[src/rtl/hilo_mul_unit.sv]
// Multi-cycle multiply / HI-LO unit executing MULT, MULTU, MUL, MADD, MSUB and the HI/LO moves.
// Iterative radix-2 shift-add core on operand magnitudes, sign applied in a single fixup cycle.
module hilo_mul_unit #(
  parameter int DATA_W = 32
) (
  input  logic              Clk,
  input  logic              Rst,
  input  logic              Start,
  input  logic [5:0]        ALUControl,
  input  logic [DATA_W-1:0] A,
  input  logic [DATA_W-1:0] B,
  output logic              Busy,
  output logic              Done,
  output logic [DATA_W-1:0] Result,
  output logic [DATA_W-1:0] HI,
  output logic [DATA_W-1:0] LO
);

  localparam logic [5:0] OP_MULT  = 6'd3;
  localparam logic [5:0] OP_MULTU = 6'd4;
  localparam logic [5:0] OP_MUL   = 6'd19;
  localparam logic [5:0] OP_MADD  = 6'd20;
  localparam logic [5:0] OP_MSUB  = 6'd21;
  localparam logic [5:0] OP_MFHI  = 6'd23;
  localparam logic [5:0] OP_MFLO  = 6'd24;
  localparam logic [5:0] OP_MTHI  = 6'd25;
  localparam logic [5:0] OP_MTLO  = 6'd26;

  localparam int PW    = 2 * DATA_W;
  localparam int CNT_W = $clog2(DATA_W + 1);
  localparam logic [CNT_W-1:0] CNT_LAST = CNT_W'(DATA_W - 1);

  typedef enum logic [1:0] {S_IDLE, S_MULT, S_FIXUP, S_DONE} state_t;

  state_t              state_q;
  logic [5:0]          op_q;
  logic                sign_q;
  logic [CNT_W-1:0]    cnt_q;
  logic [PW-1:0]       mcand_q;
  logic [PW-1:0]       acc_q;
  logic [DATA_W-1:0]   mplier_q;
  logic [DATA_W-1:0]   hi_q;
  logic [DATA_W-1:0]   lo_q;
  logic [DATA_W-1:0]   result_q;
  logic [PW-1:0]       prod_d;
  logic [PW-1:0]       hilo_d;

  // The most negative operand maps to 2^(DATA_W-1), which still fits unsigned.
  function automatic logic [DATA_W-1:0] magnitude(input logic signed [DATA_W-1:0] v);
    return v[DATA_W-1] ? -v : v;
  endfunction

  function automatic logic [PW-1:0] apply_sign(input logic [PW-1:0] p, input logic neg);
    return neg ? -p : p;
  endfunction

  function automatic logic is_mul_op(input logic [5:0] op);
    return op inside {OP_MULT, OP_MULTU, OP_MUL, OP_MADD, OP_MSUB};
  endfunction

  always_comb begin
    prod_d = apply_sign(acc_q, sign_q);
    case (op_q)
      OP_MULT, OP_MULTU: hilo_d = prod_d;
      OP_MADD:           hilo_d = {hi_q, lo_q} + prod_d;
      OP_MSUB:           hilo_d = {hi_q, lo_q} - prod_d;
      default:           hilo_d = {hi_q, lo_q};
    endcase
  end

  always_ff @(posedge Clk or negedge Rst) begin
    if (!Rst) begin
      state_q  <= S_IDLE;
      op_q     <= '0;
      sign_q   <= 1'b0;
      cnt_q    <= '0;
      mcand_q  <= '0;
      acc_q    <= '0;
      mplier_q <= '0;
      hi_q     <= '0;
      lo_q     <= '0;
      result_q <= '0;
    end else begin
      case (state_q)
        S_MULT: begin
          if (mplier_q[0]) acc_q <= acc_q + mcand_q;
          mcand_q  <= mcand_q << 1;
          mplier_q <= mplier_q >> 1;
          cnt_q    <= cnt_q + CNT_W'(1);
          if (cnt_q == CNT_LAST) state_q <= S_FIXUP;
        end
        S_FIXUP: begin
          hi_q     <= hilo_d[PW-1:DATA_W];
          lo_q     <= hilo_d[DATA_W-1:0];
          result_q <= (op_q == OP_MUL) ? prod_d[DATA_W-1:0] : hilo_d[DATA_W-1:0];
          state_q  <= S_DONE;
        end
        default: begin
          // IDLE and DONE both accept; accepting in DONE gives back-to-back issue.
          if (Start) begin
            op_q <= ALUControl;
            if (is_mul_op(ALUControl)) begin
              state_q <= S_MULT;
              acc_q   <= '0;
              cnt_q   <= '0;
              if (ALUControl == OP_MULTU) begin
                mcand_q  <= {{DATA_W{1'b0}}, A};
                mplier_q <= B;
                sign_q   <= 1'b0;
              end else begin
                mcand_q  <= {{DATA_W{1'b0}}, magnitude(A)};
                mplier_q <= magnitude(B);
                sign_q   <= A[DATA_W-1] ^ B[DATA_W-1];
              end
            end else begin
              state_q <= S_DONE;
              case (ALUControl)
                OP_MFHI: result_q <= hi_q;
                OP_MFLO: result_q <= lo_q;
                OP_MTHI: begin
                  hi_q     <= A;
                  result_q <= '0;
                end
                OP_MTLO: begin
                  lo_q     <= A;
                  result_q <= '0;
                end
                default: result_q <= '0;
              endcase
            end
          end else begin
            state_q <= S_IDLE;
          end
        end
      endcase
    end
  end

  assign Busy   = (state_q == S_MULT) || (state_q == S_FIXUP);
  assign Done   = (state_q == S_DONE);
  assign Result = result_q;
  assign HI     = hi_q;
  assign LO     = lo_q;

endmodule

[config.mk]
export PLATFORM = ihp-sg13g2
export DESIGN_NAME = hilo_mul_unit
export DESIGN_NICKNAME = d
export VERILOG_FILES = /design/src/rtl/hilo_mul_unit.sv
export SDC_FILE = /design/constraint.sdc
export NUM_CORES = 1
export LEC_CHECK = 0
export BUFFER_PORTS_ARGS = -buffer_cell sg13g2_buf_2
export CORE_ASPECT_RATIO = 0.7
export CORE_UTILIZATION = 60
export DETAILED_ROUTE_END_ITERATION = 10
export PLACE_DENSITY = 0.86
export SLEW_MARGIN = 10
export SYNTH_ARGS = -nofsm -noshare
export SYNTH_HDL_FRONTEND = slang
export SYNTH_SLANG_ARGS = --single-unit
export TNS_END_PERCENT = 10
[constraint.sdc]
create_clock -name Clk -period 7.08 [get_ports Clk]
set_input_delay 0.708 -clock Clk [delete_from_list [all_inputs] [get_ports Clk]]
set_output_delay 0.708 -clock Clk [all_outputs]
set_load 0.03 [all_outputs]
==> impl_metrics.py, run 1 <==
metrics = {
    "cts": {
        "cts_resized": 0,
        "post-cts-setup-buffer-count": 0,
        "cts_made_buffers": 43,
        "cts_hold_buf": 0,
        "clk_path_buf_depth": 3,
        "h-tree-depth": 3,
        "cts.sinks": 271,
        "cts_root_buffer": "buf_16",
        "cts.clk_slew.worst_paths_ns": 0.02,
        "cts_tree": "built",
        "clock_latency_ns": 0.29,
    },
    "timing": {
        "hold_viol_final": 0,
        "rsz0062_at_grt": "false",
        "drv_fanout": 0,
        "setup_tns_ns": 0,
        "min_period_ns": 4.52,
        "timing.final.crit_share_pct": 63.8,
        "fmax_mhz": 221,
        "skew_ns": 0.0175,
        "tightest_slew_ns": 0.544,
        "layout_setup_ws_ns": 2.56,
        "setup_violations": 0,
        "slew_violations": 0,
        "relSlewSlack_pct": 78.3,
    },
    "global_route": {
        "grt_max_degree": 9,
        "grt_pass1_wl_mm": 192,
        "grt_overflow": 0,
        "antenna_found_initial": 0,
        "grtUsageTotal_pct": 16.0,
        "grt_pass1_vias": 27300,
    },
    "critical_path": {
        "r2r_cells": 24,
        "arrival_ns": 4.67,
        "path_max_fanout": 8,
        "crit_path_start_kind": "flop",
        "worstPathRequired_ns": 7.24,
        "reg2reg_slack_ns": 2.56,
        "critical_path_class": "flop to flop",
        "r2r-end": "HI[23]",
        "rr_startpoint": "acc_q[25]",
        "cp-end-kind": "flop",
    },
    "synth": {
        "ys.flop_type": "dfrbpq_1",
        "netlist_area_um2": 48300,
        "seq_area_frac_synth_pct": 27.5,
        "yosys_warnings": 1,
        "synth_top_cell_area_share_pct": 27.5,
        "ys_seq_elements": 271,
        "syn_nets": 3987,
        "avgSynthCellArea_um2": 12.3,
        "synth.distinct_cells": 36,
        "synth_cells": 3914,
        "yosys-top-cells-area": "dfrbpq_1, o21ai_1, xnor2_1",
        "synth_largest_area_cell": "dfrbpq_1",
    },
    "route": {
        "drc": 0,
        "first_pass_iters": 5,
        "avgRoutedWirePerCell_um": 32.1,
        "routed-wl-metal3_mm": 62.9,
        "drtAntennaViolNets": 0,
        "wl_mm": 129,
        "wl_metal4_mm": 12.4,
        "via_per_inst": 7.15,
        "drtIter0Drc": 2572,
        "wl_metal2_mm": 50.6,
        "top_layer": "Metal5",
        "vias": 28700,
    },
    "worst_hold_path": {
        "holdPathEnd": "mplier_q[18]",
        "hold_path_class": "flop to flop",
        "min_from": "mplier_q[19]",
        "hold_depth": 2,
    },
    "floorplan": {
        "n_tap_cell": 0,
        "ioPinCount": 171,
        "dieArea_um2": 102000,
        "die_h_um": 272,
        "dieWidth_um": 374,
        "start_util_pct": 60.9,
        "core-area_um2": 79300,
        "rows": 62,
    },
    "place": {
        "hpwlAfterDp_mm": 105,
        "dp_slack_ns": 2.77,
        "portBuffers": 170,
        "gp_congestion": 0.601,
    },
    "pwr": {
        "p_leak_nw": 2050,
        "ir_drop_uv": 8280,
        "powerDensity_nw_per_um2": 235,
    },
    "flow_run": {
        "drv_cap": 0,
    },
    "cells_and_area": {
        "diodes": 0,
        "fillers": 4153,
        "layout_common_cells": "o21ai_1, nand2_1, buf_1, nor2_1, a21oi_1",
        "drive_above_1_share_pct": 6.09,
        "final_common_cell": "o21ai_1",
        "syn_to_final_growth_pct": 5.15,
        "fin_nets": 4076,
    },
    "run_status": {
        "outcome": "finished clean",
    },
}
==> state kept, by name, indices dropped and copies added, names as in the netlist <==
register	cells
cnt_q	6
Result	32
HI	32
LO	32
acc_q	64
op_q	6
mcand_q	64
mplier_q	32
sign_q	1
state_q	2
==> worst max path at each step <==
| stage | end | startpoint | slack [ns] | cells after the start |
|---|---|---|---|---|
| 4_1_cts | HI[23] | acc_q[25] | 2.74 | 24 |
| 6_report | HI[23] | acc_q[25] | 2.56 | 24 |
| 3_3_place_gp | HI[23] | acc_q[2] | 2.97 | 24 |
| 3_5_place_dp | HI[23] | acc_q[25] | 2.77 | 24 |
| 2_1_floorplan | mplier_q[30] | B[1] | 3.56 | 26 |
| 5_1_grt | HI[23] | acc_q[2] | 2.24 | 24 |
==> layer usage <==
metal   up-vias  GRT usage, %
Metal2    13100          33.1
Metal1    13600             -
Metal3     1752          28.8
Metal4      153          1.67
Metal5        -         0.843
==> cell usage after synthesis, drive strengths merged, types with 28 or more instances <==
library cell  number
dfrbpq           271
a221oi           111
nor2             363
o21ai            575
or3               47
or2               47
inv              143
nand2b            67
buf              512
xor2             116
nor3             123
nor2b             43
nand3b            28
nor4              37
a21o              87
and2              74
a22oi             61
mux2              66
nand3            112
xnor2            244
a21oi            296
nand2            410
==> kinds of logic (layout without fill, tap and decap cells) <==
logic type             count (synthesis)  count (layout)  share of synthesized area, %
AO/OA/AOI/OAI                       1130            1130                          23.4
XOR/XNOR                             360             360                          10.8
buffers and inverters                655             749                          10.1
flip-flops                           271             271                          27.5
multiplexers                          66              66                          2.48
AND/OR/NAND/NOR                     1432            1432                          25.7
==> critical path, cell delays in order (launching register included) <==
cell,delay [ns]
dfrbpq_1,0.25
nor4_1,0.40
and4_1,0.29
and4_1,0.30
buf_1,0.21
buf_1,0.20
nand3_1,0.18
nand3_1,0.10
a21oi_1,0.08
or4_1,0.24
a22oi_1,0.11
a221oi_1,0.06
o21ai_1,0.25
o21ai_1,0.16
o21ai_1,0.38
nand2b_1,0.13
and2_1,0.11
o21ai_1,0.18
a21o_1,0.16
o21ai_1,0.09
nand2_1,0.07
a21oi_1,0.08
xor2_1,0.11
a221oi_1,0.17
o21ai_1,0.08
==> through the flow <==
step	util (%)	power [mW]	hold slack, ns	area (µm²)	std cells
finish	64.0	11.9	0.280	50700	4008
global route	64.0	12.6	0.300	50700	4008
CTS	64.0	11.6	0.283	50700	4008
detailed placement	61.2	10.1	0.272	48500	3958
global placement	61.2	9.89	0.274	48500	3958
floorplan	-	8.59	0.263	48300	3914
==> layout make-up <==
cell class              instances  area [µm²]  area share, %
clock buffers                  49        2220           4.38
flip-flops and latches        271       13300           26.2
clock inverters                 1        5.44         0.0107
inverters                     143         778           1.53
multi-input cells            2988       30100           59.4
repair buffers                556        4340           8.56
==> power breakdown <==
part           total, mW  switching [mW]  internal (mW)
clock network       1.52           0.510           1.01
registers           3.46           0.553           2.90
logic               6.96            4.45           2.51
total               11.9            5.51           6.42
Power figures use the tool's default switching activity.
==> run 2, diff against run 1 <==
--- a/config.mk
+++ b/config.mk
@@ -7,9 +7,9 @@
 export LEC_CHECK = 0
 export BUFFER_PORTS_ARGS = -buffer_cell sg13g2_buf_2
 export CORE_ASPECT_RATIO = 0.7
-export CORE_UTILIZATION = 60
+export CORE_UTILIZATION = 58
 export DETAILED_ROUTE_END_ITERATION = 10
-export PLACE_DENSITY = 0.86
+export PLACE_DENSITY = 0.87
 export SLEW_MARGIN = 10
 export SYNTH_ARGS = -nofsm -noshare
 export SYNTH_HDL_FRONTEND = slang
==> constraint.sdc (replaced) <==
create_clock -name Clk -period 3.86 [get_ports Clk]
set_input_delay 0.386 -clock Clk [delete_from_list [all_inputs] [get_ports Clk]]
set_output_delay 0.386 -clock Clk [all_outputs]
set_load 0.03 [all_outputs]
==> impl_metrics.py, run 2 (synthesis gave the netlist of run 1 again) <==
metrics = {
    "run_status": {
        "outcome": "finished with violations",
        "violations": "setup timing",
    },
    "flow_run": {
        "drv_cap": 0,
    },
    "cells_and_area": {
        "syn_to_final_growth_pct": 8.35,
        "fillers": 4226,
        "top_regs": "acc_q: 64 flops, mcand_q: 64 flops",
        "layout_common_cells": "o21ai_1, buf_1, nand2_1, nor2_1, a21oi_1",
        "fin_cells": 4173,
        "final_util_pct": 63.8,
        "diodes": 0,
        "final_common_cell": "o21ai_1",
        "finalInstanceArea_um2": 52300,
        "drive_above_1_share_pct": 7.72,
        "fin_nets": 4241,
    },
    "critical_path": {
        "reg2reg_slack_ns": -0.18,
        "arrival_ns": 4.19,
        "crit_path_frequent_cell": "buf_1",
        "critical_path_class": "flop to flop",
        "cpMaxStageDelayCell": "nor4_1",
        "path_max_fanout": 6,
        "worstPathRequired_ns": 4.00,
        "cpPeakStageDelay_ns": 0.46,
        "cp-end-kind": "flop",
        "crit_path_start_kind": "flop",
    },
    "route": {
        "wl_metal2_mm": 51.4,
        "drtAntennaViolNets": 0,
        "routed-wl-metal3_mm": 64.2,
        "first_pass_iters": 5,
        "via_per_inst": 7.19,
        "wl_mm": 134,
        "drtIter0Drc": 2841,
        "vias": 30000,
        "drc": 0,
        "wl_metal4_mm": 15.0,
        "avgRoutedWirePerCell_um": 32.0,
    },
    "global_route": {
        "antenna_found_initial": 0,
        "use_metal4_pct": 1.40,
        "gr-max-usage-layer": "Metal2",
        "grt_pass1_vias": 27600,
        "grtUsageTotal_pct": 15.7,
        "grt_overflow": 0,
        "grt_pass1_wl_mm": 195,
        "grtUsagemetal2_pct": 32.4,
        "grt_max_degree": 9,
        "gr-usage-metal3_pct": 28.5,
    },
    "place": {
        "gp_congestion": 0.611,
        "dp_slack_ns": -0.0308,
        "portBuffers": 170,
        "placed_cells": 4035,
        "hpwlAfterDp_mm": 106,
        "dpl_cell_area_um2": 49100,
    },
    "pwr": {
        "p_comb_share_pct": 59.9,
        "ir_drop_uv": 17900,
        "p_clk_share_pct": 12.3,
        "switching_share_pct": 46.1,
        "powerDensity_nw_per_um2": 435,
        "p_leak_nw": 2150,
        "finalPower_mw": 22.7,
        "seqPwrFrac_pct": 27.7,
        "p_int_mw": 12.2,
        "p_sw_mw": 10.5,
    },
    "floorplan": {
        "core-area_um2": 82000,
        "ioPinCount": 171,
        "dieArea_um2": 105000,
        "n_tap_cell": 0,
        "rows": 63,
        "die_h_um": 276,
        "start_util_pct": 58.9,
        "dieWidth_um": 380,
    },
    "cts": {
        "cts.clk_slew.worst_paths_ns": 0.03,
        "clk_path_buf_depth": 3,
        "cts_tree": "built",
        "cts_hold_buf": 0,
        "cts_made_buffers": 43,
        "cts.sinks": 271,
        "cts_root_buffer": "buf_16",
        "h-tree-depth": 3,
        "clock_latency_ns": 0.29,
    },
    "timing": {
        "fin_hold_ws_ns": 0.283,
        "hold_viol_final": 0,
        "fmax_mhz": 247,
        "timing.final.crit_share_pct": 105,
        "slew_violations": 0,
        "relSlewSlack_pct": 76.4,
        "skew_ns": 0.0177,
        "tightest_slew_ns": 0.592,
        "min_period_ns": 4.04,
        "setup_tns_ns": -0.321,
        "layout_setup_ws_ns": -0.183,
        "drv_fanout": 0,
        "rsz0062_at_grt": "true",
        "setup_violations": 4,
    },
    "worst_hold_path": {
        "hold_path_class": "flop to flop",
    },
}
==> run 2: changes by cell type in the layout (fill, tap and decap cells not counted), moves of 5 or more <==
cell | previous run | this run
buf_2 | 170 | 204
a21oi_1 | 293 | 283
a21oi_2 | 3 | 13
buf_1 | 386 | 508
buf_8 | 0 | 5
==> run 2: critical path, delay by kind of cell, from the launching register on <==
kind            cells  cell delay (ns)
buf+inv            17             1.33
xor+xnor            1             0.12
compound gates      4             0.72
simple gates        6             1.49
flops               1             0.23
==> run 2: metal layers <==
layer	up-vias	share of wire, %
Metal1	14000	-
Metal2	13600	38
Metal3	2233	48
Metal4	226	11
Metal5	-	2.3
==> run 2: worst paths after layout <==
check | from | to | cells past startpoint
worst max-delay path | acc_q[30] | HI[11] | 28
worst min-delay path | mplier_q[5] | mplier_q[4] | 2
worst max register to register | acc_q[30] | HI[11] | 28
worst min register to register | mplier_q[5] | mplier_q[4] | 2
max in group asynchronous | Rst | LO[8] | 5
min in group asynchronous | Rst | HI[16] | 1
==> run 2: final cells by class <==
| cell class | count | area (µm²) | share of cell area (%) |
|---|---|---|---|
| clock buffers | 49 | 2220 | 4.25 |
| clock inverters | 1 | 5.44 | 0.0104 |
| repair buffers | 721 | 5710 | 10.9 |
| inverters | 143 | 778 | 1.49 |
| multi-input cells | 2988 | 30300 | 57.9 |
| flip-flops and latches | 271 | 13300 | 25.4 |
==> run 2: power groups by stage <==
stage | Sequential, mW | Combinational [mW] | Clock, mW
CTS | 6.26 | 12.5 | 2.78
global route | 6.39 | 14.5 | 2.89
finish | 6.30 | 13.6 | 2.80
global placement | 6.24 | 12.1 | 0
floorplan | 5.92 | 9.83 | 0
detailed placement | 6.28 | 12.4 | 0
==> run 2: what timing repair did <==
item,4_1_cts,5_1_grt
setup buffers,7,81
endpoints found under the setup margin,4,24
gates resized for setup,1,61
pin swaps,2,60
==> run 3, diff against run 2 <==
--- a/config.mk
+++ b/config.mk
@@ -7,9 +7,9 @@
 export LEC_CHECK = 0
 export BUFFER_PORTS_ARGS = -buffer_cell sg13g2_buf_2
 export CORE_ASPECT_RATIO = 0.7
-export CORE_UTILIZATION = 58
+export CORE_UTILIZATION = 60
 export DETAILED_ROUTE_END_ITERATION = 10
-export PLACE_DENSITY = 0.87
+export PLACE_DENSITY = 0.86
 export SLEW_MARGIN = 10
 export SYNTH_ARGS = -nofsm -noshare
 export SYNTH_HDL_FRONTEND = slang
==> constraint.sdc (replaced) <==
create_clock -name Clk -period 3.9 [get_ports Clk]
set_input_delay 0.39 -clock Clk [delete_from_list [all_inputs] [get_ports Clk]]
set_output_delay 0.39 -clock Clk [all_outputs]
set_load 0.03 [all_outputs]
==> impl_metrics.py, run 3 (synthesis gave the netlist of run 1 again) <==
metrics = {
    "cts": {
        "h-tree-depth": 3,
        "clock_latency_ns": 0.29,
        "cts_hold_buf": 0,
        "cts.clk_slew.worst_paths_ns": 0.03,
        "cts_tree": "built",
        "cts_made_buffers": 43,
        "cts.sinks": 271,
        "cts_root_buffer": "buf_16",
        "clk_path_buf_depth": 3,
    },
    "timing": {
        "hold_viol_final": 0,
        "rsz0062_at_grt": "true",
        "timing.final.crit_share_pct": 98.7,
        "tightest_slew_ns": 0.558,
        "min_period_ns": 3.85,
        "drv_fanout": 0,
        "skew_ns": 0.0176,
        "relSlewSlack_pct": 77.8,
        "slew_violations": 0,
        "fmax_mhz": 260,
        "setup_violations": 0,
        "fin_hold_ws_ns": 0.280,
    },
    "critical_path": {
        "arrival_ns": 3.99,
        "cpPeakStageDelay_ns": 0.26,
        "critical_path.top_delay_family": "simple AND/OR/NAND/NOR gates",
        "path_max_fanout": 8,
        "critical_path_class": "flop to flop",
        "path_buf_inv": 2,
        "cpMaxStageDelayCell": "nor4_2",
        "worstPathRequired_ns": 4.04,
        "crit_path_frequent_cell": "o21ai_1",
        "crit_path_start_kind": "flop",
        "cp-end-kind": "flop",
        "path_cells": "nor4_2 -> and3_2 -> buf_1 -> nand2_1 -> o21ai_1 -> xor2_1 -> o21ai_1 -> nor4_1 -> nor2b_1 -> nand4_1 -> nand4_1 -> buf_4 -> a21oi_2 -> o21ai_1 -> a21o_1 -> a21oi_2 -> o21ai_1 -> a21o_1 -> a21o_2 -> and4_1 -> nor4_2 -> xnor2_1 -> a221oi_1",
    },
    "floorplan": {
        "start_util_pct": 60.9,
        "die_h_um": 272,
        "ioPinCount": 171,
        "dieWidth_um": 374,
        "dieArea_um2": 102000,
        "core-area_um2": 79300,
        "n_tap_cell": 0,
        "rows": 62,
    },
    "flow_run": {
        "drv_cap": 0,
    },
    "route": {
        "drtIter0Drc": 2813,
        "first_pass_iters": 5,
        "vias": 29200,
        "drtAntennaViolNets": 0,
        "avgRoutedWirePerCell_um": 31.6,
        "drc": 0,
        "via_per_inst": 7.10,
        "wl_mm": 130,
    },
    "global_route": {
        "grt_pass1_wl_mm": 191,
        "grtUsageTotal_pct": 16.0,
        "antenna_found_initial": 0,
        "grt_pass1_vias": 27200,
        "grt_max_degree": 9,
        "grt_overflow": 0,
    },
    "place": {
        "portBuffers": 170,
        "gp_congestion": 0.615,
        "dpl_cell_area_um2": 49000,
        "hpwlAfterDp_mm": 105,
    },
    "worst_hold_path": {
        "hold_path_class": "flop to flop",
    },
    "cells_and_area": {
        "drive_above_1_share_pct": 7.25,
        "diodes": 0,
        "layout_common_cells": "o21ai_1, buf_1, nand2_1, nor2_1, a21oi_1",
        "top_regs": "acc_q: 64 flops, mcand_q: 64 flops",
        "final_util_pct": 65.2,
        "fin_nets": 4181,
        "syn_to_final_growth_pct": 7.16,
        "finalInstanceArea_um2": 51700,
        "final_common_cell": "o21ai_1",
    },
    "pwr": {
        "finalPower_mw": 22.2,
        "powerDensity_nw_per_um2": 429,
        "p_leak_nw": 2010,
        "ir_drop_uv": 10200,
    },
    "run_status": {
        "outcome": "finished clean",
    },
}
## run 3: cell count changes in the layout (fill, tap and decap cells not counted), sizes merged
| cell | change |
|---|---|
| buf | -60 |
## run 3: worst paths after layout
| kind | startpoint | endpoint | slack, ns | cells after the start |
|---|---|---|---|---|
| worst max-delay path | acc_q[0] | HI[30] | 0.05 | 23 |
| worst min-delay path | mplier_q[17] | mplier_q[16] | 0.28 | 2 |
| worst max register to register | acc_q[0] | HI[30] | 0.05 | 23 |
| worst min register to register | mplier_q[17] | mplier_q[16] | 0.28 | 2 |
| max in group asynchronous | Rst | Result[4] | 2.40 | 6 |
| min in group asynchronous | Rst | acc_q[26] | 0.40 | 1 |
## run 3: tightest hold or removal path: cells and delay by family, from the launching register on
family             cells  cell delay [ns]
AOI/OAI and AO/OA      1             0.04
DFF                    1             0.17
and+or+nand+nor        1             0.04
## run 3: cell type report
type | count | area (µm²)
flip-flops and latches | 271 | 13300
multi-input cells | 2988 | 30200
clock buffers | 49 | 2220
fillers | 4083 | 27600
repair buffers | 661 | 5220
clock inverters | 1 | 5.44
inverters | 143 | 778
## run 3: metrics by stage
step | worst slack (ns) | TNS [ns] | instances
6_report | 0.0494 | 0 | 4113
5_1_grt | -0.133 | -0.677 | 4113
4_1_cts | 0.0676 | 0 | 4078
3_5_place_dp | -0.0919 | -0.155 | 4024
3_3_place_gp | 0.103 | 0 | 4024
2_1_floorplan | 0.569 | 0 | 3914
## run 3: per-layer routing
metal | wire [µm] | track usage (%) | vias to the layer above | part of all wire (%)
Metal5 | 2430 | 0.576 | - | 1.9
Metal1 | - | - | 13900 | -
Metal2 | 50800 | 32.7 | 13300 | 39
Metal3 | 63100 | 28.8 | 1887 | 49
Metal4 | 13600 | 2.15 | 188 | 10
## run 3: where the power goes
part / total [mW] / switching, mW / internal (mW)
Combinational: 13.2 / 8.29 / 4.88
Sequential: 6.25 / 0.979 / 5.27
Clock: 2.76 / 0.933 / 1.83
## run 3: repair_timing
| action | CTS | global route |
|---|---|---|
| setup buffers | 4 | 35 |
| resized for setup | 0 | 39 |
| pin swaps | 3 | 39 |
| endpoints found under the hold margin | 0 | 0 |
| endpoints found under the setup margin | 5 | 23 |
